This run uses the IHP SG13G2 PDK with a modified .lib file. The gates' delay, capacitance and power values were changed, so the results differ from those of the original IHP SG13G2. The other PDK files (.lef, .gds, wire RC) are unchanged.

--- src/rtl/fcvt_issue_sched.sv ---
// Round-robin issue scheduler sharing one pipelined int-to-float converter
// between two requesters, with a tag pipe and a credit-limited result FIFO.
module fcvt_issue_sched #(
   parameter int LAT        = 2,
   parameter int FIFO_DEPTH = 4,
   parameter int RD_W       = 5
) (
   input  logic            clk,
   input  logic            rstn,
   input  logic            flush,
   input  logic            req0_valid,
   input  logic [31:0]     req0_x,
   input  logic [RD_W-1:0] req0_rd,
   output logic            req0_ready,
   input  logic            req1_valid,
   input  logic [31:0]     req1_x,
   input  logic [RD_W-1:0] req1_rd,
   output logic            req1_ready,
   output logic            unit_stage1_valid,
   output logic [31:0]     unit_x,
   input  logic [31:0]     unit_y,
   input  logic            unit_valid,
   output logic            rsp_valid,
   input  logic            rsp_ready,
   output logic [31:0]     rsp_y,
   output logic            rsp_id,
   output logic [RD_W-1:0] rsp_rd,
   output logic            err_tag
);

   localparam int CNT_W = $clog2(FIFO_DEPTH + 1);
   localparam int PTR_W = (FIFO_DEPTH > 1) ? $clog2(FIFO_DEPTH) : 1;

   logic [LAT-1:0]   tag_v;
   logic [LAT-1:0]   tag_g;
   logic [LAT-1:0]   tag_id;
   logic [RD_W-1:0]  tag_rd [LAT];

   logic [31:0]      fifo_y  [FIFO_DEPTH];
   logic             fifo_id [FIFO_DEPTH];
   logic [RD_W-1:0]  fifo_rd [FIFO_DEPTH];
   logic [PTR_W-1:0] rd_ptr;
   logic [PTR_W-1:0] wr_ptr;
   logic [CNT_W-1:0] count;

   logic rr;
   logic grant0;
   logic grant1;
   logic any_grant;
   logic credit_ok;
   int   inflight;
   logic tail_v;
   logic tail_g;
   logic push;
   logic pop;
   logic full;
   logic overflow;
   logic do_push;
   logic err_set;

   function automatic logic [PTR_W-1:0] next_ptr(input logic [PTR_W-1:0] p);
      if (p == PTR_W'(FIFO_DEPTH - 1)) return '0;
      return p + PTR_W'(1);
   endfunction

   // Credits count both in-flight ops and buffered results, so a push can never find the FIFO full.
   always_comb begin
      inflight  = $countones(tag_v);
      credit_ok = (inflight + int'(count)) < FIFO_DEPTH;
      grant0    = 1'b0;
      grant1    = 1'b0;
      if (rstn && !flush && credit_ok) begin
         if (req0_valid && req1_valid) begin
            grant0 = !rr;
            grant1 = rr;
         end else begin
            grant0 = req0_valid;
            grant1 = req1_valid;
         end
      end
      any_grant = grant0 | grant1;
   end

   assign req0_ready        = grant0;
   assign req1_ready        = grant1;
   assign unit_stage1_valid = any_grant;
   assign unit_x            = grant0 ? req0_x : (grant1 ? req1_x : 32'd0);

   // Ghost bits follow flushed ops down the pipe so their late unit_valid is not reported as an error.
   always_comb begin
      tail_v   = tag_v[LAT-1];
      tail_g   = tag_g[LAT-1];
      full     = (count == CNT_W'(FIFO_DEPTH));
      pop      = rsp_valid && rsp_ready;
      push     = !flush && tail_v;
      overflow = push && full && !pop;
      do_push  = push && !overflow;
      err_set  = !flush && ((tail_v && !unit_valid) ||
                            (!tail_v && !tail_g && unit_valid) ||
                            overflow);
   end

   always_ff @(posedge clk or negedge rstn) begin
      if (!rstn) begin
         tag_v  <= '0;
         tag_g  <= '0;
         tag_id <= '0;
         for (int k = 0; k < LAT; k++) tag_rd[k] <= '0;
      end else begin
         for (int k = LAT - 1; k > 0; k--) begin
            tag_v[k]  <= flush ? 1'b0 : tag_v[k-1];
            tag_g[k]  <= flush ? (tag_v[k-1] | tag_g[k-1]) : tag_g[k-1];
            tag_id[k] <= tag_id[k-1];
            tag_rd[k] <= tag_rd[k-1];
         end
         tag_v[0]  <= any_grant;
         tag_g[0]  <= 1'b0;
         tag_id[0] <= grant1;
         tag_rd[0] <= grant1 ? req1_rd : req0_rd;
      end
   end

   always_ff @(posedge clk or negedge rstn) begin
      if (!rstn) begin
         rd_ptr  <= '0;
         wr_ptr  <= '0;
         count   <= '0;
         rr      <= 1'b0;
         err_tag <= 1'b0;
      end else begin
         if (err_set) err_tag <= 1'b1;
         if (any_grant && req0_valid && req1_valid) rr <= grant0;
         if (flush) begin
            rd_ptr <= '0;
            wr_ptr <= '0;
            count  <= '0;
         end else begin
            if (pop) rd_ptr <= next_ptr(rd_ptr);
            if (do_push) wr_ptr <= next_ptr(wr_ptr);
            count <= count + CNT_W'(do_push) - CNT_W'(pop);
         end
      end
   end

   always_ff @(posedge clk) begin
      if (do_push) begin
         fifo_y[wr_ptr]  <= unit_y;
         fifo_id[wr_ptr] <= tag_id[LAT-1];
         fifo_rd[wr_ptr] <= tag_rd[LAT-1];
      end
   end

   assign rsp_valid = (count != '0);
   assign rsp_y     = rsp_valid ? fifo_y[rd_ptr]  : 32'd0;
   assign rsp_id    = rsp_valid ? fifo_id[rd_ptr] : 1'b0;
   assign rsp_rd    = rsp_valid ? fifo_rd[rd_ptr] : '0;

endmodule

--- config.mk ---
export PLATFORM = ihp-sg13g2
export DESIGN_NAME = fcvt_issue_sched
export DESIGN_NICKNAME = d
export VERILOG_FILES = /design/src/rtl/fcvt_issue_sched.sv
export SDC_FILE = /design/constraint.sdc
export NUM_CORES = 1
export LEC_CHECK = 0
export BUFFER_PORTS_ARGS = -buffer_cell sg13g2_buf_2
export CAP_MARGIN = 10
export CORE_MARGIN = 24
export CORE_UTILIZATION = 60
export DETAILED_ROUTE_END_ITERATION = 8
export GPL_TIMING_DRIVEN = 0
export HOLD_SLACK_MARGIN = 0.02
export LIB_FILES = /design/modified/sg13g2_stdcell_typ_1p20V_25C.lib
export PLACE_DENSITY_LB_ADDON = 0.1
export SKIP_CTS_REPAIR_TIMING = 1
export SLEW_MARGIN = 20
export SYNTH_ARGS = -nofsm -noshare
export SYNTH_HDL_FRONTEND = slang
export SYNTH_SLANG_ARGS = --single-unit
--- constraint.sdc ---
create_clock -name clk -period 3.7 [get_ports clk]
set_input_delay 0.185 -clock clk [delete_from_list [all_inputs] [get_ports clk]]
set_output_delay 0.185 -clock clk [all_outputs]
set_load 0.05 [all_outputs]
--- ihp-sg13g2_excerpts/config.mk ---
# Excerpt of ihp-sg13g2/config.mk
# The design's config.mk overrides what is set with ?=.
export DONT_USE_CELLS += \
sg13g2_lgcp_1 \
sg13g2_sighold \
sg13g2_slgcp_1 \
sg13g2_dfrbp_2
export IO_PLACER_V ?= Metal2
export IO_PLACER_H ?= Metal3
export MIN_ROUTING_LAYER    ?= Metal2
export MAX_ROUTING_LAYER    ?= Metal5
--- ihp-sg13g2_excerpts/tech.lef ---
# Excerpt of ihp-sg13g2/lef/sg13g2_tech.lef
LAYER Metal2
  TYPE ROUTING ;
  DIRECTION VERTICAL ;
  PITCH 0.48 ;
  WIDTH 0.20 ;
END Metal2
LAYER Metal3
  TYPE ROUTING ;
  DIRECTION HORIZONTAL ;
  PITCH 0.42 ;
  WIDTH 0.20 ;
END Metal3
LAYER Metal4
  TYPE ROUTING ;
  DIRECTION VERTICAL ;
  PITCH 0.48 ;
  WIDTH 0.20 ;
END Metal4
LAYER Metal5
  TYPE ROUTING ;
  DIRECTION HORIZONTAL ;
  PITCH 0.42 ;
  WIDTH 0.20 ;
END Metal5
# Excerpt of ihp-sg13g2/lef/sg13g2_stdcell.lef
SITE CoreSite
  CLASS CORE ;
  SIZE 0.48 BY 3.78 ;
END CoreSite
--- ihp-sg13g2_excerpts/setRC.tcl ---
# Excerpt of ihp-sg13g2/setRC.tcl
# Resistance in kohm and capacitance in pF, per um of wire. Final timing uses extracted values instead.
set_layer_rc -layer Metal2 -resistance 2.53519E-03 -capacitance 1.69121E-04
set_layer_rc -layer Metal3 -resistance 1.54329E-03 -capacitance 1.82832E-04
set_layer_rc -layer Metal4 -resistance 6.31424E-04 -capacitance 1.66454E-04
set_layer_rc -layer Metal5 -resistance 6.84051E-04 -capacitance 8.57431E-05
set_wire_rc -signal -resistance 2.07259E-03 -capacitance 1.73072E-04
set_wire_rc -clock -resistance 2.48603E-03 -capacitance 1.44812E-04
--- ihp-sg13g2_excerpts/modified/cells.lib ---
/* modified .lib: these are not the original PDK's values */
/* Excerpt of the modified library that the flow read. It holds, for a selection of cell families,
   the type with the most instances after synthesis (run 1). It also covers part of the worst setup
   path after layout (run 1). Delay tables are given for some arcs of that path, cut to the rows and
   columns near its slews and loads. Further tables are examples, with their first few index points
   only. Everything else is left out. */
/* /design/modified/sg13g2_stdcell_typ_1p20V_25C.lib (modified) */
library (sg13g2_stdcell_typ_1p20V_25C) {
  delay_model : table_lookup;
  capacitive_load_unit (1,pf);
  leakage_power_unit : "1pW";
  time_unit : "1ns";
  voltage_unit : "1V";
  nom_voltage : 1.2;
  power_lut_template (POWER_7x7ds1) {
    variable_1 : input_transition_time;
    variable_2 : total_output_net_capacitance;
  }
  lu_table_template (TIMING_DELAY_7x7ds1) {
    variable_1 : input_net_transition;
    variable_2 : total_output_net_capacitance;
  }
  power_lut_template (passive_POWER_7x1ds1) {
    variable_1 : input_transition_time;
  }
  cell (sg13g2_a21oi_1) {
    area : 9.072;
    cell_leakage_power : 90.4368;
    pin (Y) {
      direction : "output";
      function : "!((A1*A2)+B1)";
      timing () {
        related_pin : "A1";
        timing_sense : negative_unate;
        timing_type : combinational;
        cell_rise (TIMING_DELAY_7x7ds1) {
          index_1 ("0.0186, 0.0966, 0.174");
          index_2 ("0.001, 0.0234, 0.039");
          values ( \
            "0.050663, 0.192999, 0.290235", \
            "0.0784596, 0.228055, 0.325749", \
            "0.0936755, 0.257528, 0.356465" \
          );
        }
      }
    }
    pin (A1) {
      direction : "input";
      capacitance : 0.00250155;
    }
    pin (A2) {
      direction : "input";
      capacitance : 0.00253108;
    }
    pin (B1) {
      direction : "input";
      capacitance : 0.00238898;
    }
  }
  cell (sg13g2_and2_1) {
    area : 9.072;
    cell_leakage_power : 136.234;
    pin (X) {
      direction : "output";
      function : "(A*B)";
      timing () {
        related_pin : "A";
        timing_sense : positive_unate;
        timing_type : combinational;
        cell_rise (TIMING_DELAY_7x7ds1) {
          index_1 ("0.174, 0.3294, 0.6408");
          index_2 ("0.001, 0.0234, 0.039");
          values ( \
            "0.118415, 0.188293, 0.231708", \
            "0.147971, 0.220737, 0.263909", \
            "0.187382, 0.267338, 0.310405" \
          );
        }
      }
      internal_power () {
        related_pin : "B";
        rise_power (POWER_7x7ds1) {
          index_1 ("0.0186, 0.0966, 0.174");
          index_2 ("0.001, 0.0234, 0.039");
          values ( \
            "0.00564186, 0.00593244, 0.00593414", \
            "0.00546386, 0.00572398, 0.00579354", \
            "0.00543144, 0.00564827, 0.00567337" \
          );
        }
      }
    }
    pin (A) {
      direction : "input";
      capacitance : 0.00266969;
    }
    pin (B) {
      direction : "input";
      capacitance : 0.00266293;
    }
  }
  cell (sg13g2_buf_1) {
    area : 7.2576;
    pin (X) {
      direction : "output";
      function : "A";
      timing () {
        related_pin : "A";
        timing_sense : positive_unate;
        timing_type : combinational;
        cell_rise (TIMING_DELAY_7x7ds1) {
          index_1 ("0.0186, 0.0966, 0.174");
          index_2 ("0.039, 0.0648, 0.108");
          values ( \
            "0.243103, 0.353153, 0.536983", \
            "0.295099, 0.404976, 0.589087", \
            "0.327945, 0.438007, 0.621872" \
          );
        }
      }
    }
    pin (A) {
      direction : "input";
      capacitance : 0.00174281;
    }
  }
  cell (sg13g2_buf_2) {
    area : 9.072;
    cell_leakage_power : 165.206;
    pin (X) {
      direction : "output";
      function : "A";
    }
    pin (A) {
      direction : "input";
      capacitance : 0.00201683;
    }
  }
  cell (sg13g2_dfrbpq_1) {
    area : 48.9888;
    cell_leakage_power : 408.413;
    pin (Q) {
      direction : "output";
      function : "IQ";
      timing () {
        related_pin : "CLK";
        timing_sense : non_unate;
        timing_type : rising_edge;
        cell_rise (TIMING_DELAY_7x7ds1) {
          index_1 ("0.0186, 0.0966");
          index_2 ("0.001, 0.0234");
          values ( \
            "0.189138, 0.268083", \
            "0.234598, 0.314239" \
          );
        }
      }
    }
    pin (CLK) {
      direction : "input";
      capacitance : 0.00221574;
      internal_power () {
        rise_power (passive_POWER_7x1ds1) {
          index_1 ("0.0186, 0.0966, 0.174");
          values ( \
            "0.0086165, 0.00831519, 0.00833578" \
          );
        }
      }
    }
    pin (D) {
      direction : "input";
      capacitance : 0.0011357;
    }
    pin (RESET_B) {
      direction : "input";
      capacitance : 0.00406933;
    }
    ff (IQ,IQN) {
      clear : "RESET_B'";
      clocked_on : "CLK";
      next_state : "D";
    }
  }
  cell (sg13g2_inv_1) {
    area : 5.4432;
    cell_leakage_power : 46.6224;
    pin (Y) {
      direction : "output";
      function : "!(A)";
      timing () {
        related_pin : "A";
        timing_sense : negative_unate;
        timing_type : combinational;
        cell_rise (TIMING_DELAY_7x7ds1) {
          index_1 ("0.0186, 0.0966");
          index_2 ("0.001, 0.0234, 0.039");
          values ( \
            "0.03496, 0.144325, 0.217833", \
            "0.0677168, 0.216544, 0.292981" \
          );
        }
      }
    }
    pin (A) {
      direction : "input";
      capacitance : 0.00212191;
    }
  }
  cell (sg13g2_mux2_1) {
    area : 18.144;
    cell_leakage_power : 332.558;
    pin (X) {
      direction : "output";
      function : "(!S*A0)+(S*A1)";
      timing () {
        related_pin : "A0";
        timing_sense : positive_unate;
        timing_type : combinational;
        cell_rise (TIMING_DELAY_7x7ds1) {
          index_1 ("0.0186, 0.0966");
          index_2 ("0.001, 0.0234, 0.039");
          values ( \
            "0.0940926, 0.1782, 0.231068", \
            "0.136389, 0.220893, 0.273875" \
          );
        }
      }
      internal_power () {
        related_pin : "S";
        rise_power (POWER_7x7ds1) {
          index_1 ("0.0186, 0.0966");
          index_2 ("0.001, 0.0234, 0.039");
          values ( \
            "0.0087137, 0.00907908, 0.00910548", \
            "0.00862601, 0.00897286, 0.00902892" \
          );
        }
      }
    }
    pin (A0) {
      direction : "input";
      capacitance : 0.0025303;
    }
    pin (A1) {
      direction : "input";
      capacitance : 0.002625;
    }
    pin (S) {
      direction : "input";
      capacitance : 0.00459578;
    }
  }
  cell (sg13g2_nand2_1) {
    area : 7.2576;
    cell_leakage_power : 88.5577;
    pin (Y) {
      direction : "output";
      function : "!(A*B)";
      timing () {
        related_pin : "A";
        timing_sense : negative_unate;
        timing_type : combinational;
        cell_rise (TIMING_DELAY_7x7ds1) {
          index_1 ("0.0186, 0.0966");
          index_2 ("0.001, 0.0234");
          values ( \
            "0.0211277, 0.0807801", \
            "0.0406462, 0.120447" \
          );
        }
      }
    }
    pin (A) {
      direction : "input";
      capacitance : 0.00230874;
    }
    pin (B) {
      direction : "input";
      capacitance : 0.0023825;
    }
  }
  cell (sg13g2_nor2_1) {
    area : 7.2576;
    cell_leakage_power : 105.313;
    pin (Y) {
      direction : "output";
      function : "!(A+B)";
      timing () {
        related_pin : "A";
        timing_sense : negative_unate;
        timing_type : combinational;
        cell_rise (TIMING_DELAY_7x7ds1) {
          index_1 ("0.0186, 0.0966, 0.174");
          index_2 ("0.001, 0.0234, 0.039");
          values ( \
            "0.070892, 0.29223, 0.443956", \
            "0.110882, 0.344828, 0.497064", \
            "0.132611, 0.390721, 0.5449" \
          );
        }
      }
    }
    pin (A) {
      direction : "input";
      capacitance : 0.0026758;
    }
    pin (B) {
      direction : "input";
      capacitance : 0.00256877;
    }
  }
  cell (sg13g2_o21ai_1) {
    area : 9.072;
    cell_leakage_power : 136.771;
    pin (Y) {
      direction : "output";
      function : "!((A1+A2)*B1)";
      timing () {
        related_pin : "A1";
        timing_sense : negative_unate;
        timing_type : combinational;
        cell_rise (TIMING_DELAY_7x7ds1) {
          index_1 ("0.0186, 0.0966");
          index_2 ("0.001, 0.0234");
          values ( \
            "0.0875624, 0.292951", \
            "0.124906, 0.335402" \
          );
        }
      }
    }
    pin (A1) {
      direction : "input";
      capacitance : 0.00242752;
    }
    pin (A2) {
      direction : "input";
      capacitance : 0.00240523;
    }
    pin (B1) {
      direction : "input";
      capacitance : 0.00231093;
    }
  }
  cell (sg13g2_or3_1) {
    area : 12.7008;
    cell_leakage_power : 149.965;
    pin (X) {
      direction : "output";
      function : "(A+B+C)";
      timing () {
        related_pin : "C";
        timing_sense : positive_unate;
        timing_type : combinational;
        cell_rise (TIMING_DELAY_7x7ds1) {
          index_1 ("0.0966, 0.174, 0.3294");
          index_2 ("0.001, 0.0234");
          values ( \
            "0.122294, 0.210762", \
            "0.152354, 0.242385", \
            "0.194675, 0.289329" \
          );
        }
      }
    }
    pin (A) {
      direction : "input";
      capacitance : 0.00249046;
    }
    pin (B) {
      direction : "input";
      capacitance : 0.00242652;
    }
    pin (C) {
      direction : "input";
      capacitance : 0.00230696;
    }
  }
  cell (sg13g2_tiehi) {
    area : 7.2576;
    cell_leakage_power : 65.034;
    pin (L_HI) {
      direction : "output";
      function : "1";
    }
  }
  cell (sg13g2_xor2_1) {
    area : 14.5152;
    cell_leakage_power : 125.676;
    pin (X) {
      direction : "output";
      function : "(A^B)";
      timing () {
        related_pin : "A";
        timing_sense : non_unate;
        timing_type : combinational;
        cell_rise (TIMING_DELAY_7x7ds1) {
          index_1 ("0.0186, 0.0966, 0.174");
          index_2 ("0.001, 0.0234");
          values ( \
            "0.0939619, 0.305067", \
            "0.139743, 0.358027", \
            "0.16776, 0.402608" \
          );
        }
      }
    }
    pin (A) {
      direction : "input";
      capacitance : 0.00488348;
    }
    pin (B) {
      direction : "input";
      capacitance : 0.00436527;
    }
  }
}
# results with the modified .lib
# --- Yosys cells after proc, flatten, opt, wreduce, memory -nomap -nowiden ---
# Memories as Yosys holds them, arrays and structs flattened.
# Index checks and enable logic that the tools add are counted.
op_classes:
  bitwise: 1
  n_lt_le_gt_ge: 1
  n_reduce_logical: 26
  muxes: 29
  add_sub_neg: 6
  n_eq_ne: 3
ops:
  columns: ["operator", "count"]
  rows:
  - ["$mux 32", 3]
  - ["$mux 2", 8]
  - ["$mux 1", 15]
  - ["$logic_and 1x1->1", 14]
  - ["$mux 5", 2]
  - ["$logic_not 1->1", 7]
  - ["$add 2x1->2 const B", 2]
  - ["$add 2x3->4", 1]
  - ["$eq 2x2->1 const B", 2]
  - ["$lt 4x3->1 const B", 1]
  - ["$reduce_bool 2->1", 2]
  - ["$add 3x1->3", 1]
  - ["$eq 3x3->1 const B", 1]
  - ["$mux 3", 1]
  - ["$reduce_bool 3->1", 1]
  - ["$sub 3x1->3", 1]
  - ["$add 1x1->2", 1]
  - ["$logic_or 1x1->1", 2]
  - ["$or 1x1->1", 1]
word_totals:
  mem_bits_rw: 152
  mem_count: 3
  inputBits: 113
  regBits: 24
mem_list:
  columns: ["memory", "words", "word_bits", "read_ports", "rd_clocked_by_memory_dff", "wr", "line_no", "source"]
  rows:
  - ["fifo_y", 4, 32, 1, 0, 1, "39", "logic [31:0] fifo_y [FIFO_DEPTH];"]
  - ["fifo_rd", 4, 5, 1, 0, 1, "41", "logic [RD_W-1:0] fifo_rd [FIFO_DEPTH];"]
  - ["fifo_id", 4, 1, 1, 0, 1, "40", "logic fifo_id [FIFO_DEPTH];"]

# --- Longest topological paths before layout ---
# Gate-level depths: netlist (run 1).
depth:
  word_depth: 11
  depth_mapped: 8
  mapped_depth_nobuf: 4

# --- Worst setup path before layout (run 1) ---
# OpenSTA, ideal clock, no wires.
synth_timing:
  kind: "in2out"
  startpoint: "input req1_valid"
  endpoint: "output req0_ready"
  setup_slack_ps: 2138
  stages: 5
  arrival_ps: 1377
  required_time_ps: 3515
  cell_sequence: "buf_2 a21o_1 buf_1 buf_1 nor2_1"
synth_between:
  elab_chain_cells: 3
synth_rtl:
  columns: ["item", "line_no", "source"]
  rows:
  - ["start: declaration", "15", "input logic req1_valid,"]
  - ["$logic_and 1x1->1", "73", "if (req0_valid && req1_valid) begin"]
  - ["$mux 1", "73", null]
  - ["$mux 1", "72", "if (rstn && !flush && credit_ok) begin"]
  - ["end: declaration", "14", "output logic req0_ready,"]
# Every way passes these cells.

# --- Worst setup path in the final report (run 1) ---
layout_timing:
  startpoint: "register count[0]"
  endpoint: "output rsp_y[23]"
layout_between:
  elab_chain_cells: 2
layout_rtl:
  columns: ["item", "line_no", "source"]
  rows:
  - ["start: declaration", "44", "logic [CNT_W-1:0] count;"]
  - ["start signal: assignment", "140", "count <= count + CNT_W'(do_push) - CNT_W'(pop);"]
  - ["$reduce_bool 3->1", "153", "assign rsp_valid = (count != '0);"]
  - ["$mux 32", "154", "assign rsp_y = rsp_valid ? fifo_y[rd_ptr] : 32'd0;"]
  - ["end: declaration", "25", "output logic [31:0] rsp_y,"]
# Every way passes these cells.

# --- Cells and area after synthesis (run 1), for the excerpt's cell types ---
synth_cell_usage:
  columns: ["cell", "count", "total_area_um2"]
  rows:
  - ["dfrbpq_1", 176, 8622.0]
  - ["mux2_1", 157, 2848.6]
  - ["and2_1", 42, 381.0]
  - ["nand2_1", 39, 283.0]
  - ["a21oi_1", 36, 326.6]
  - ["buf_2", 19, 172.4]
  - ["buf_1", 17, 123.4]
  - ["nor2_1", 10, 72.6]
  - ["o21ai_1", 7, 63.5]
  - ["inv_1", 6, 32.7]
  - ["xor2_1", 3, 43.5]
  - ["or3_1", 2, 25.4]
  - ["tiehi", 1, 7.3]
  - ["types not in the excerpt (20)", 115, 2585.5]
  - ["total", 630, 15587.5]

# --- Slew, load and delay along the final worst setup path (run 1) ---
# Loads are pin plus wire capacitance. Wire resistance can move a delay away from a plain table lookup.
layout_path_start:
  kind: "reg2out"
  launch_clk_at_ns: 0.5572
layout_arcs:
  columns: ["cell", "arc", "edge_in_out", "input_wire_delay_ns", "input_slew_ns", "fanout", "load_cap_pF", "arc_delay_ns"]
  rows:
  - ["dfrbpq_1", "CLK -> Q", "rise -> rise", 0.0000, 0.0402, 1, 0.0039, 0.2121]
  - ["buf_2", "A -> X", "rise -> rise", 0.0000, 0.0335, 8, 0.0348, 0.1759]
  - ["or3_1", "C -> X", "rise -> rise", 0.0003, 0.1224, 1, 0.0055, 0.1502]
  - ["buf_2", "A -> X", "rise -> rise", 0.0001, 0.0468, 5, 0.0266, 0.1665]
  - ["buf_2", "A -> X", "rise -> rise", 0.0003, 0.0980, 3, 0.0206, 0.1900]
  - ["buf_1", "A -> X", "rise -> rise", 0.0004, 0.0822, 8, 0.0477, 0.3217]
  - ["buf_2", "A -> X", "rise -> rise", 0.0004, 0.3042, 3, 0.0344, 0.3098]
  - ["buf_1", "A -> X", "rise -> rise", 0.0006, 0.1305, 8, 0.0440, 0.3306]
  - ["and2_1", "A -> X", "rise -> rise", 0.0002, 0.2821, 1, 0.0069, 0.1579]
  - ["buf_2", "A -> X", "rise -> rise", 0.0001, 0.0477, 1, 0.0545, 0.2310]
layout_capture:
  arrival_ns: 2.8062
  required_time_ns: 3.5150
  setup_slack_ns: 0.7088

# results with the modified .lib
==> flow_metrics.py, run 1 <==
metrics = {
    "clocking": {
        "cts_tree": "built",
        "insertion_delay_ns": 0.56,
        "clockRootBuffer": "buf_8",
        "cts.sinks": 176,
        "htree_levels": 5,
        "cts.path.max_buffers": 3,
        "clkSlewWorstSetupHoldPaths_ns": 0.04,
        "cts-buffers-inserted": 49,
    },
    "pwr": {
        "power_density_mw_per_mm2": 205.0,
        "intPower_uw": 3547,
        "power_leakage_uw": 0.4432,
        "p_seq_share_pct": 50.8,
        "p_sw_uw": 770.7,
        "clkPwrFrac_pct": 39.3,
        "pwr-share-comb_pct": 10.0,
        "peakVddDrop_uv": 7929,
        "p_sw_share_pct": 17.85,
    },
    "sta": {
        "min_period_ns": 2.991,
        "timing.fmax_mhz": 334.3,
        "tns_ns": 0,
        "setup_viol": 0,
        "fin_crit_sh_pct": 80.84,
        "slew_violations": 0,
        "hold_viol_final": 0,
        "finalWorstSetupSlack_ns": 0.7088,
        "rsz0062_at_grt": "false",
        "slew_headroom_pct": 74.04,
        "worst_pin_slew_ns": 0.6509,
        "drv_fanout": 1,
        "clock_skew_ns": 0.008276,
    },
    "worst_setup_path": {
        "cp.arrival_ns": 2.81,
        "start_kind": "flip-flop",
        "worstSetupPathType": "flip-flop to output port",
        "path_max_fanout": 8,
        "crit_required_ns": 3.51,
        "cp-end-kind": "output port",
    },
    "detailed_routing": {
        "viasPerCell": 5.790,
        "drc": 0,
        "drt_wl_total_um": 36010,
        "wl_per_cell_um": 32.01,
        "ant_nets": 0,
        "dr.first_iter.drc_count": 371,
        "dr.pass1.iters": 4,
        "vias": 6514,
    },
    "yosys": {
        "ys_ff_latch": 176,
        "syn_avg_cell_area_um2": 24.74,
        "seq_area_frac_synth_pct": 55.31,
        "synth.distinct_cells": 33,
        "syn_area_mm2": 0.01559,
        "synth_ff_type": "dfrbpq_1",
        "yosysTopAreaCell": "dfrbpq_1",
        "yosysWarningCount": 1,
        "ys_top_cells_by_area": "dfrbpq_1 55%, mux2_1 18%, mux4_1 9.3%, and2_1 2.4%, a21oi_1 2.1%",
        "yosys.area.top_type_share_pct": 55.31,
        "synth_cells": 630,
    },
    "status": {
        "outcome": "finished with violations",
        "violations": "fanout limit",
    },
    "placed_design": {
        "dp.cells": 1013,
        "pre_cts_ws_ns": 0.9590,
        "gp_congestion": 0.6922,
        "dpl_cell_area_mm2": 0.01870,
        "dpl.hpwl_um": 27280,
        "numPortBuffers": 185,
    },
    "finish": {
        "final_cells": 1125,
        "seqCellArea_mm2": 0.008622,
        "nFillCells": 802,
        "fin_nets": 1224,
        "drive_gt1_share_pct": 24.62,
        "diodes": 0,
        "fin_area_mm2": 0.02106,
        "multiInputGateArea_mm2": 0.006058,
        "area_growth_pct": 35.12,
        "fin_util_pct": 84.51,
    },
    "floorplanning": {
        "die_h_um": 209.2,
        "tap_cells": 0,
        "die_w_um": 209.2,
        "die_area_mm2": 0.04376,
        "ioPinCount": 188,
        "start_util_pct": 62.55,
        "core-area_mm2": 0.02492,
        "rows": 41,
    },
    "grt": {
        "grt_pass1_vias": 6745,
        "antenna_found_initial": 0,
        "grt_pass1_wl_um": 52400,
        "grt_remaining_overflow": 0,
        "grt_max_degree": 17,
        "grtUsageTotal_pct": 10.50,
    },
    "job": {
        "timing.max_cap.violations": 0,
    },
    "hold_path": {
        "min_path_type": "primary input to flip-flop",
    },
}
-- power by group through the flow --
stage | clock network [µW] | registers (µW) | logic, µW
3_3_place_gp | 0 | 2210 | 363
3_5_place_dp | 0 | 2210 | 388
5_1_grt | 1790 | 2200 | 463
4_1_cts | 1700 | 2190 | 394
2_1_floorplan | 0 | 2200 | 276
6_report | 1690 | 2190 | 431
-- worst max-delay path, stage by stage (launching register included) --
cell and delay [ns]:
dfrbpq_1 0.21, buf_2 0.18, or3_1 0.15, buf_2 0.17, buf_2 0.19, buf_1 0.32
buf_2 0.31, buf_1 0.33, and2_1 0.16, buf_2 0.23
-- placed cells by master, fill, tap and decap left out, types with 3 or more instances in the layout --
master,count
buf_1,64
mux2_1,157
inv_1,22
buf_2,204
nand2_1,39
a21oi_1,36
buf_4,6
nand2b_1,3
buf_8,42
nand3_1,34
tiehi,152
and2_1,42
mux4_1,38
o21ai_1,7
dlygate4sd3_1,47
nor2_1,10
dfrbpq_1,176
buf_16,22
xor2_1,3
-- stage by stage --
stage | hold slack [ns] | power [µW]
2_1_floorplan | 0.2222 | 2471
6_report | 0.08936 | 4318
5_1_grt | 0.06811 | 4452
4_1_cts | -0.1486 | 4287
3_3_place_gp | 0.2238 | 2568
3_5_place_dp | 0.2237 | 2602
-- final timing paths --
kind                            cells past startpoint       endpoint       from  slack [ns]
worst max register to register                     11  fifo_y[3][24]   tag_v[1]        0.89
max in group asynchronous                           4      tag_id[0]       rstn        2.75
worst min register to register                      0      tag_id[1]  tag_id[0]        0.24
worst min-delay path                                5       count[1]  rsp_ready        0.09
worst max-delay path                                9      rsp_y[23]   count[0]        0.71
min in group asynchronous                           2      tag_id[1]       rstn        0.11
-- cell type report --
cell class	count	share of cell area [%]
flip-flops and latches	176	40.94
multi-input cells	390	28.76
repair buffers	279	13.23
clock buffers	49	7.142
tie cells	152	5.238
plain buffers	57	4.118
clock inverters	16	0.4135
inverters	6	0.1551
-- registers in the layout, summed over array words and instances (netlist names) --
signal / count
fifo_y: 128
tag_g: 1
tag_v: 2
rr: 1
rd_ptr: 2
wr_ptr: 2
fifo_rd: 20
count: 3
fifo_id: 4
err_tag: 1
tag_rd: 10
tag_id: 2
-- synthesized netlist by cell type, drive strengths merged, types with 2 or more instances --
cell	n
a21o	2
a21oi	37
and2	42
and3	2
buf	57
dfrbpq	176
inv	6
mux2	157
mux4	38
nand2	39
nand2b	3
nand3	34
nand3b	2
nor2	11
nor2b	3
o21ai	7
or3	2
xnor2	2
xor2	3
-- cell families after synthesis --
logic type | share of synthesized area (%)
xor+xnor | 0.4656
other cells | 0.04656
simple gates | 7.985
compound gates | 2.852
buf+inv | 5.773
mux | 27.56
flops | 55.31
-- layer usage --
metal   global-route usage [%]  share of wire (%)  wire, µm  up-vias
Metal3                   15.41                 40     14420      179
Metal1                       -                  -         -     3265
Metal4                       0                2.9      1057        0
Metal5                       0                  0         0        -
Metal2                   27.92                 57     20530     3070
(Power assumes the default switching activity.)
==> run 2, diff against run 1 <==
Settings changed: CORE_UTILIZATION 60 to 50.
Clock period 3.7 ns to 2.5 ns, I/O delays scaled along.
# results with the modified .lib
==> run 2 against run 1 <==
Against the previous run:
- the flow still finishes with violations (fanout limit)
- hold slack worse by 0.056 ns
- global-route usage down 1.8 points
- combinational power up 47%
- clock power up 48%
- clock skew up 0.00098 ns
- critical path type unchanged
- largest cell class unchanged
==> flow_metrics.py, run 2 (synthesis results as in run 1) <==
metrics = {
    "detailed_routing": {
        "dr.pass1.iters": 4,
        "viasPerCell": 5.437,
        "wl_per_cell_um": 30.32,
        "drt_wl_total_um": 34200,
        "ant_nets": 0,
        "vias": 6133,
        "drc": 0,
        "dr.first_iter.drc_count": 278,
    },
    "job": {
        "timing.max_cap.violations": 0,
    },
    "finish": {
        "layout_commonest_cell": "buf_2",
        "largest_reg_flops": 128,
        "mostFrequentLayoutCells": "204 x buf_2, 176 x dfrbpq_1, 157 x mux2_1, 152 x tiehi, 50 x dlygate4sd3_1",
        "reg_top3": "fifo_y (128), fifo_rd (20), tag_rd (10)",
        "fin_nets": 1227,
        "diodes": 0,
        "drive_gt1_share_pct": 26.42,
        "final_cells": 1128,
        "top_register": "fifo_y",
        "area_growth_pct": 36.82,
    },
    "clocking": {
        "insertion_delay_ns": 0.55,
        "cts_tree": "built",
        "cts.sinks": 176,
        "cts.path.max_buffers": 3,
        "clkSlewWorstSetupHoldPaths_ns": 0.04,
        "htree_levels": 5,
        "cts-buffers-inserted": 49,
        "clockRootBuffer": "buf_8",
    },
    "sta": {
        "drv_fanout": 1,
        "min_period_ns": 2.395,
        "hold_viol_final": 0,
        "clock_skew_ns": 0.009253,
        "slew_violations": 0,
        "worst_pin_slew_ns": 0.4282,
        "slew_headroom_pct": 82.92,
        "hold_ws_ns": 0.03349,
        "setup_viol": 0,
        "timing.fmax_mhz": 417.5,
        "fin_crit_sh_pct": 95.82,
        "tns_ns": 0,
    },
    "grt": {
        "grt_pass1_vias": 6439,
        "antenna_found_initial": 0,
        "grt_max_degree": 17,
        "grtUsageTotal_pct": 8.741,
        "grt_pass1_wl_um": 49420,
        "grt_remaining_overflow": 0,
    },
    "worst_setup_path": {
        "start_kind": "flip-flop",
        "worstSetupPathType": "flip-flop to output port",
        "cp_slowest_cell": "buf_2",
        "cp.arrival_ns": 2.27,
        "cp_num_buf_inv": 6,
        "crit_chain": "buf_2 -> buf_2 -> o21ai_1 -> a21o_1 -> nand2_1 -> buf_4 -> buf_2 -> buf_2 -> a21oi_1 -> buf_2",
        "cp-end-kind": "output port",
        "cp_common_cell": "buf_2",
        "crit_required_ns": 2.38,
        "path_delay_family": "buffers and inverters",
        "path_max_fanout": 8,
        "max_stage_delay_ns": 0.28,
    },
    "hold_path": {
        "min_path_type": "primary input to flip-flop",
    },
    "placed_design": {
        "gp_congestion": 0.6998,
        "dpl.hpwl_um": 26390,
        "numPortBuffers": 185,
        "dp.cells": 1013,
    },
    "status": {
        "outcome": "finished with violations",
        "violations": "fanout limit",
    },
    "floorplanning": {
        "tap_cells": 0,
        "start_util_pct": 50.89,
        "rows": 46,
        "core-area_mm2": 0.03063,
        "ioPinCount": 188,
        "die_h_um": 224.6,
        "die_w_um": 224.6,
        "die_area_mm2": 0.05043,
    },
    "pwr": {
        "peakVddDrop_uv": 3339,
        "power_density_mw_per_mm2": 298.6,
        "power_leakage_uw": 0.8062,
    },
}
==> run 2: cell count changes in the layout (fill, tap and decap cells not counted), sizes merged <==
| cell | delta |
|---|---|
| dlygate4sd3 | +3 |
==> run 2: worst register-to-register path, stage by stage, from the launching register on <==
cell	delay, ns
dfrbpq_1	0.22
buf_8	0.13
nor2b_2	0.20
a21oi_2	0.13
nand3b_1	0.07
buf_4	0.16
buf_16	0.12
buf_2	0.26
buf_8	0.22
buf_1	0.37
mux2_1	0.30
==> run 2: report_power, final <==
part	internal (µW)	total (µW)	switching (µW)
combinational	358	633	275
clock	1730	2500	771
sequential	3170	3230	65.1
total	5260	6370	1110
==> run 2: per-layer routing <==
metal	GRT usage (%)	routed length, µm	vias to the layer above
Metal1	-	-	3260
Metal2	21.17	17820	2762
Metal3	14.48	15620	109
Metal4	0	734	2
Metal5	0	16	-
==> run 2: worst paths after layout <==
check	from	end	slack (ns)	cells after the start
worst max-delay path	tag_v[1]	unit_x[9]	0.10	10
worst min-delay path	flush	wr_ptr[1]	0.03	5
worst max register to register	count[2]	fifo_y[2][29]	0.19	10
worst min register to register	tag_id[0]	tag_id[1]	0.23	0
max in group asynchronous	rstn	tag_id[0]	1.68	4
min in group asynchronous	rstn	wr_ptr[0]	0.08	2
==> run 2: cell type report <==
cell class | count | area (µm²)
fill | 1340 | 9304
sequential | 176 | 8622
multi-input combinational | 390 | 6058
timing repair buffer | 282 | 3037
clock buffer | 49 | 1504
tie | 152 | 1103
buffer | 57 | 881.8
clock inverter | 16 | 87.09
inverter | 6 | 32.66
==> run 2: metrics by stage <==
stage               total power (µW)  setup WS (ns)  area, µm²  util (%)
floorplan                       3657          1.028      16680         -
global placement                3817         0.5708      18360     59.95
detailed placement              3845        -0.2653      18700     61.06
CTS                             6342        -0.5022      20290     66.25
global route                    6587       -0.04427      21330     69.62
finish                          6369         0.1046      21330     69.62
==> run 3, diff against run 2 <==
Settings changed: CORE_MARGIN 24 to 22.
Clock period 2.5 ns to 2.18 ns, I/O delays scaled along.
# results with the modified .lib
==> run 3 against run 2 <==
Against the previous run:
- the flow still finishes with violations (fanout limit)
- flip-flop and latch count unchanged
- clock skew increased by 0.0055 ns
- hold slack got worse by 0.011 ns
- core utilization increased by 3.2 points
- via count increased by 0.83%
- highest routed layer unchanged
- largest cell class unchanged
- cell count unchanged
- sequential power increased by 15%
- die area decreased by 3.5%
- routed wire length decreased by 0.44%
==> flow_metrics.py, run 3 (synthesis results as in run 1) <==
metrics = {
    "status": {
        "outcome": "finished with violations",
        "violations": "fanout limit",
    },
    "hold_path": {
        "holdPathStages": 5,
        "hp-start": "flush",
        "min_path_type": "primary input to flip-flop",
        "worstHoldEndpoint": "wr_ptr[1]",
    },
    "sta": {
        "fin_crit_sh_pct": 98.18,
        "worst_pin_slew_ns": 0.4492,
        "tns_ns": 0,
        "timing.fmax_mhz": 467.2,
        "min_period_ns": 2.140,
        "slew_headroom_pct": 82.09,
        "drv_fanout": 1,
        "clock_skew_ns": 0.01478,
        "hold_ws_ns": 0.02273,
        "slew_violations": 0,
        "hold_viol_final": 0,
        "setup_viol": 0,
    },
    "placed_design": {
        "dpl.hpwl_um": 25370,
        "gp_congestion": 0.7150,
        "numPortBuffers": 185,
        "dpl_cell_area_mm2": 0.01871,
    },
    "detailed_routing": {
        "wl_per_cell_um": 30.19,
        "vias": 6184,
        "drc": 0,
        "drt_wl_total_um": 34050,
        "ant_nets": 0,
        "viasPerCell": 5.482,
        "dr.pass1.iters": 4,
        "dr.first_iter.drc_count": 285,
    },
    "grt": {
        "grt_pass1_wl_um": 48400,
        "grt_pass1_vias": 6412,
        "grtUsageTotal_pct": 8.990,
        "grt_remaining_overflow": 0,
        "antenna_found_initial": 0,
        "grt_max_degree": 17,
    },
    "worst_setup_path": {
        "r2r_slack_ns": 0.04,
        "crit_chain": "buf_8 -> o21ai_1 -> a21o_1 -> buf_1 -> and4_1 -> buf_2 -> mux2_1 -> dlygate4sd3_1",
        "crit_required_ns": 2.58,
        "cp_slowest_cell": "dlygate4sd3_1",
        "path_max_fanout": 8,
        "r2r_cells": 8,
        "cp-end-kind": "flip-flop",
        "r2r-start": "tag_v[1]",
        "rr_endpoint": "tag_rd[7]",
        "start_kind": "flip-flop",
        "cp_num_buf_inv": 4,
        "worstSetupPathType": "flip-flop to flip-flop",
        "cp.arrival_ns": 2.54,
        "path_delay_family": "buffers and inverters",
        "max_stage_delay_ns": 0.60,
    },
    "clocking": {
        "clockRootBuffer": "buf_8",
        "htree_levels": 5,
        "clkSlewWorstSetupHoldPaths_ns": 0.04,
        "cts.sinks": 176,
        "cts.path.max_buffers": 3,
        "cts_tree": "built",
        "cts-buffers-inserted": 49,
        "insertion_delay_ns": 0.56,
    },
    "finish": {
        "diodes": 0,
        "reg_top3": "fifo_y (128), fifo_rd (20), tag_rd (10)",
        "top_register": "fifo_y",
        "layout_commonest_cell": "dfrbpq_1",
        "area_growth_pct": 43.11,
        "drive_gt1_share_pct": 29.61,
        "largest_reg_flops": 128,
        "nFillCells": 1226,
        "fin_nets": 1227,
        "fin_area_mm2": 0.02231,
        "mostFrequentLayoutCells": "174 x dfrbpq_1, 157 x mux2_1, 156 x buf_2, 152 x tiehi, 96 x buf_8",
    },
    "pwr": {
        "power_density_mw_per_mm2": 329.9,
        "power_uw": 7359,
        "peakVddDrop_uv": 6996,
        "power_leakage_uw": 0.7780,
    },
    "floorplanning": {
        "die_w_um": 220.6,
        "die_area_mm2": 0.04865,
        "core-area_mm2": 0.03063,
        "start_util_pct": 50.89,
        "tap_cells": 0,
        "rows": 46,
        "die_h_um": 220.6,
        "ioPinCount": 188,
    },
    "job": {
        "timing.max_cap.violations": 0,
    },
}
==> run 3: power by group <==
group	internal, µW	switching (µW)
sequential	3640	75.1
combinational	457	335
clock	1980	872
==> run 3: how the worst max path moves through the flow <==
stage	from	to	slack, ns	cells past startpoint
after detailed placement	tag_v[1]	fifo_y[3][12]	-0.57	11
after floorplan	count[2]	tag_v[0]	0.71	5
final	tag_v[1]	tag_rd[7]	0.04	8
after global placement	rstn	unit_x[13]	0.29	8
after global routing	tag_v[1]	tag_rd[7]	-0.06	8
after CTS	rd_ptr[1]	rsp_rd[0]	-0.78	8
==> run 3: area by class of cell <==
cell class / instances / area, µm² / area share [%]
multi-input combinational: 390 / 6198 / 27.78
tie: 152 / 1103 / 4.945
timing repair buffer: 288 / 3752 / 16.82
clock buffer: 49 / 1504 / 6.743
buffer: 51 / 1005 / 4.506
inverter: 6 / 32.66 / 0.1464
clock inverter: 16 / 87.09 / 0.3904
sequential: 176 / 8626 / 38.67
==> run 3: metal layers <==
metal   share of wire [%]  routed length (µm)  GRT usage [%]  vias up
Metal1                  -                   -              -     3273
Metal2                 54               18250          22.03     2792
Metal3                 43               14690          14.30      115
Metal4                2.9                 996         0.4118        4
Metal5               0.33                 114         0.1078        -
==> run 3: worst register-to-register path, stage delays in order (launching register included) <==
cell	delay [ns]
dfrbpq_1	0.24
buf_8	0.15
o21ai_1	0.11
a21o_1	0.15
buf_1	0.13
and4_1	0.15
buf_2	0.22
mux2_1	0.25
dlygate4sd3_1	0.60
==> run 3: metrics by stage <==
step / util (%) / setup slack (ns) / instances
6_report: 72.83 / 0.03971 / 1128
5_1_grt: 72.83 / -0.05893 / 1128
4_1_cts: 66.28 / -0.7756 / 1079
3_5_place_dp: 61.08 / -0.5717 / 1014
3_3_place_gp: 59.95 / 0.2854 / 966
2_1_floorplan: - / 0.7082 / 781
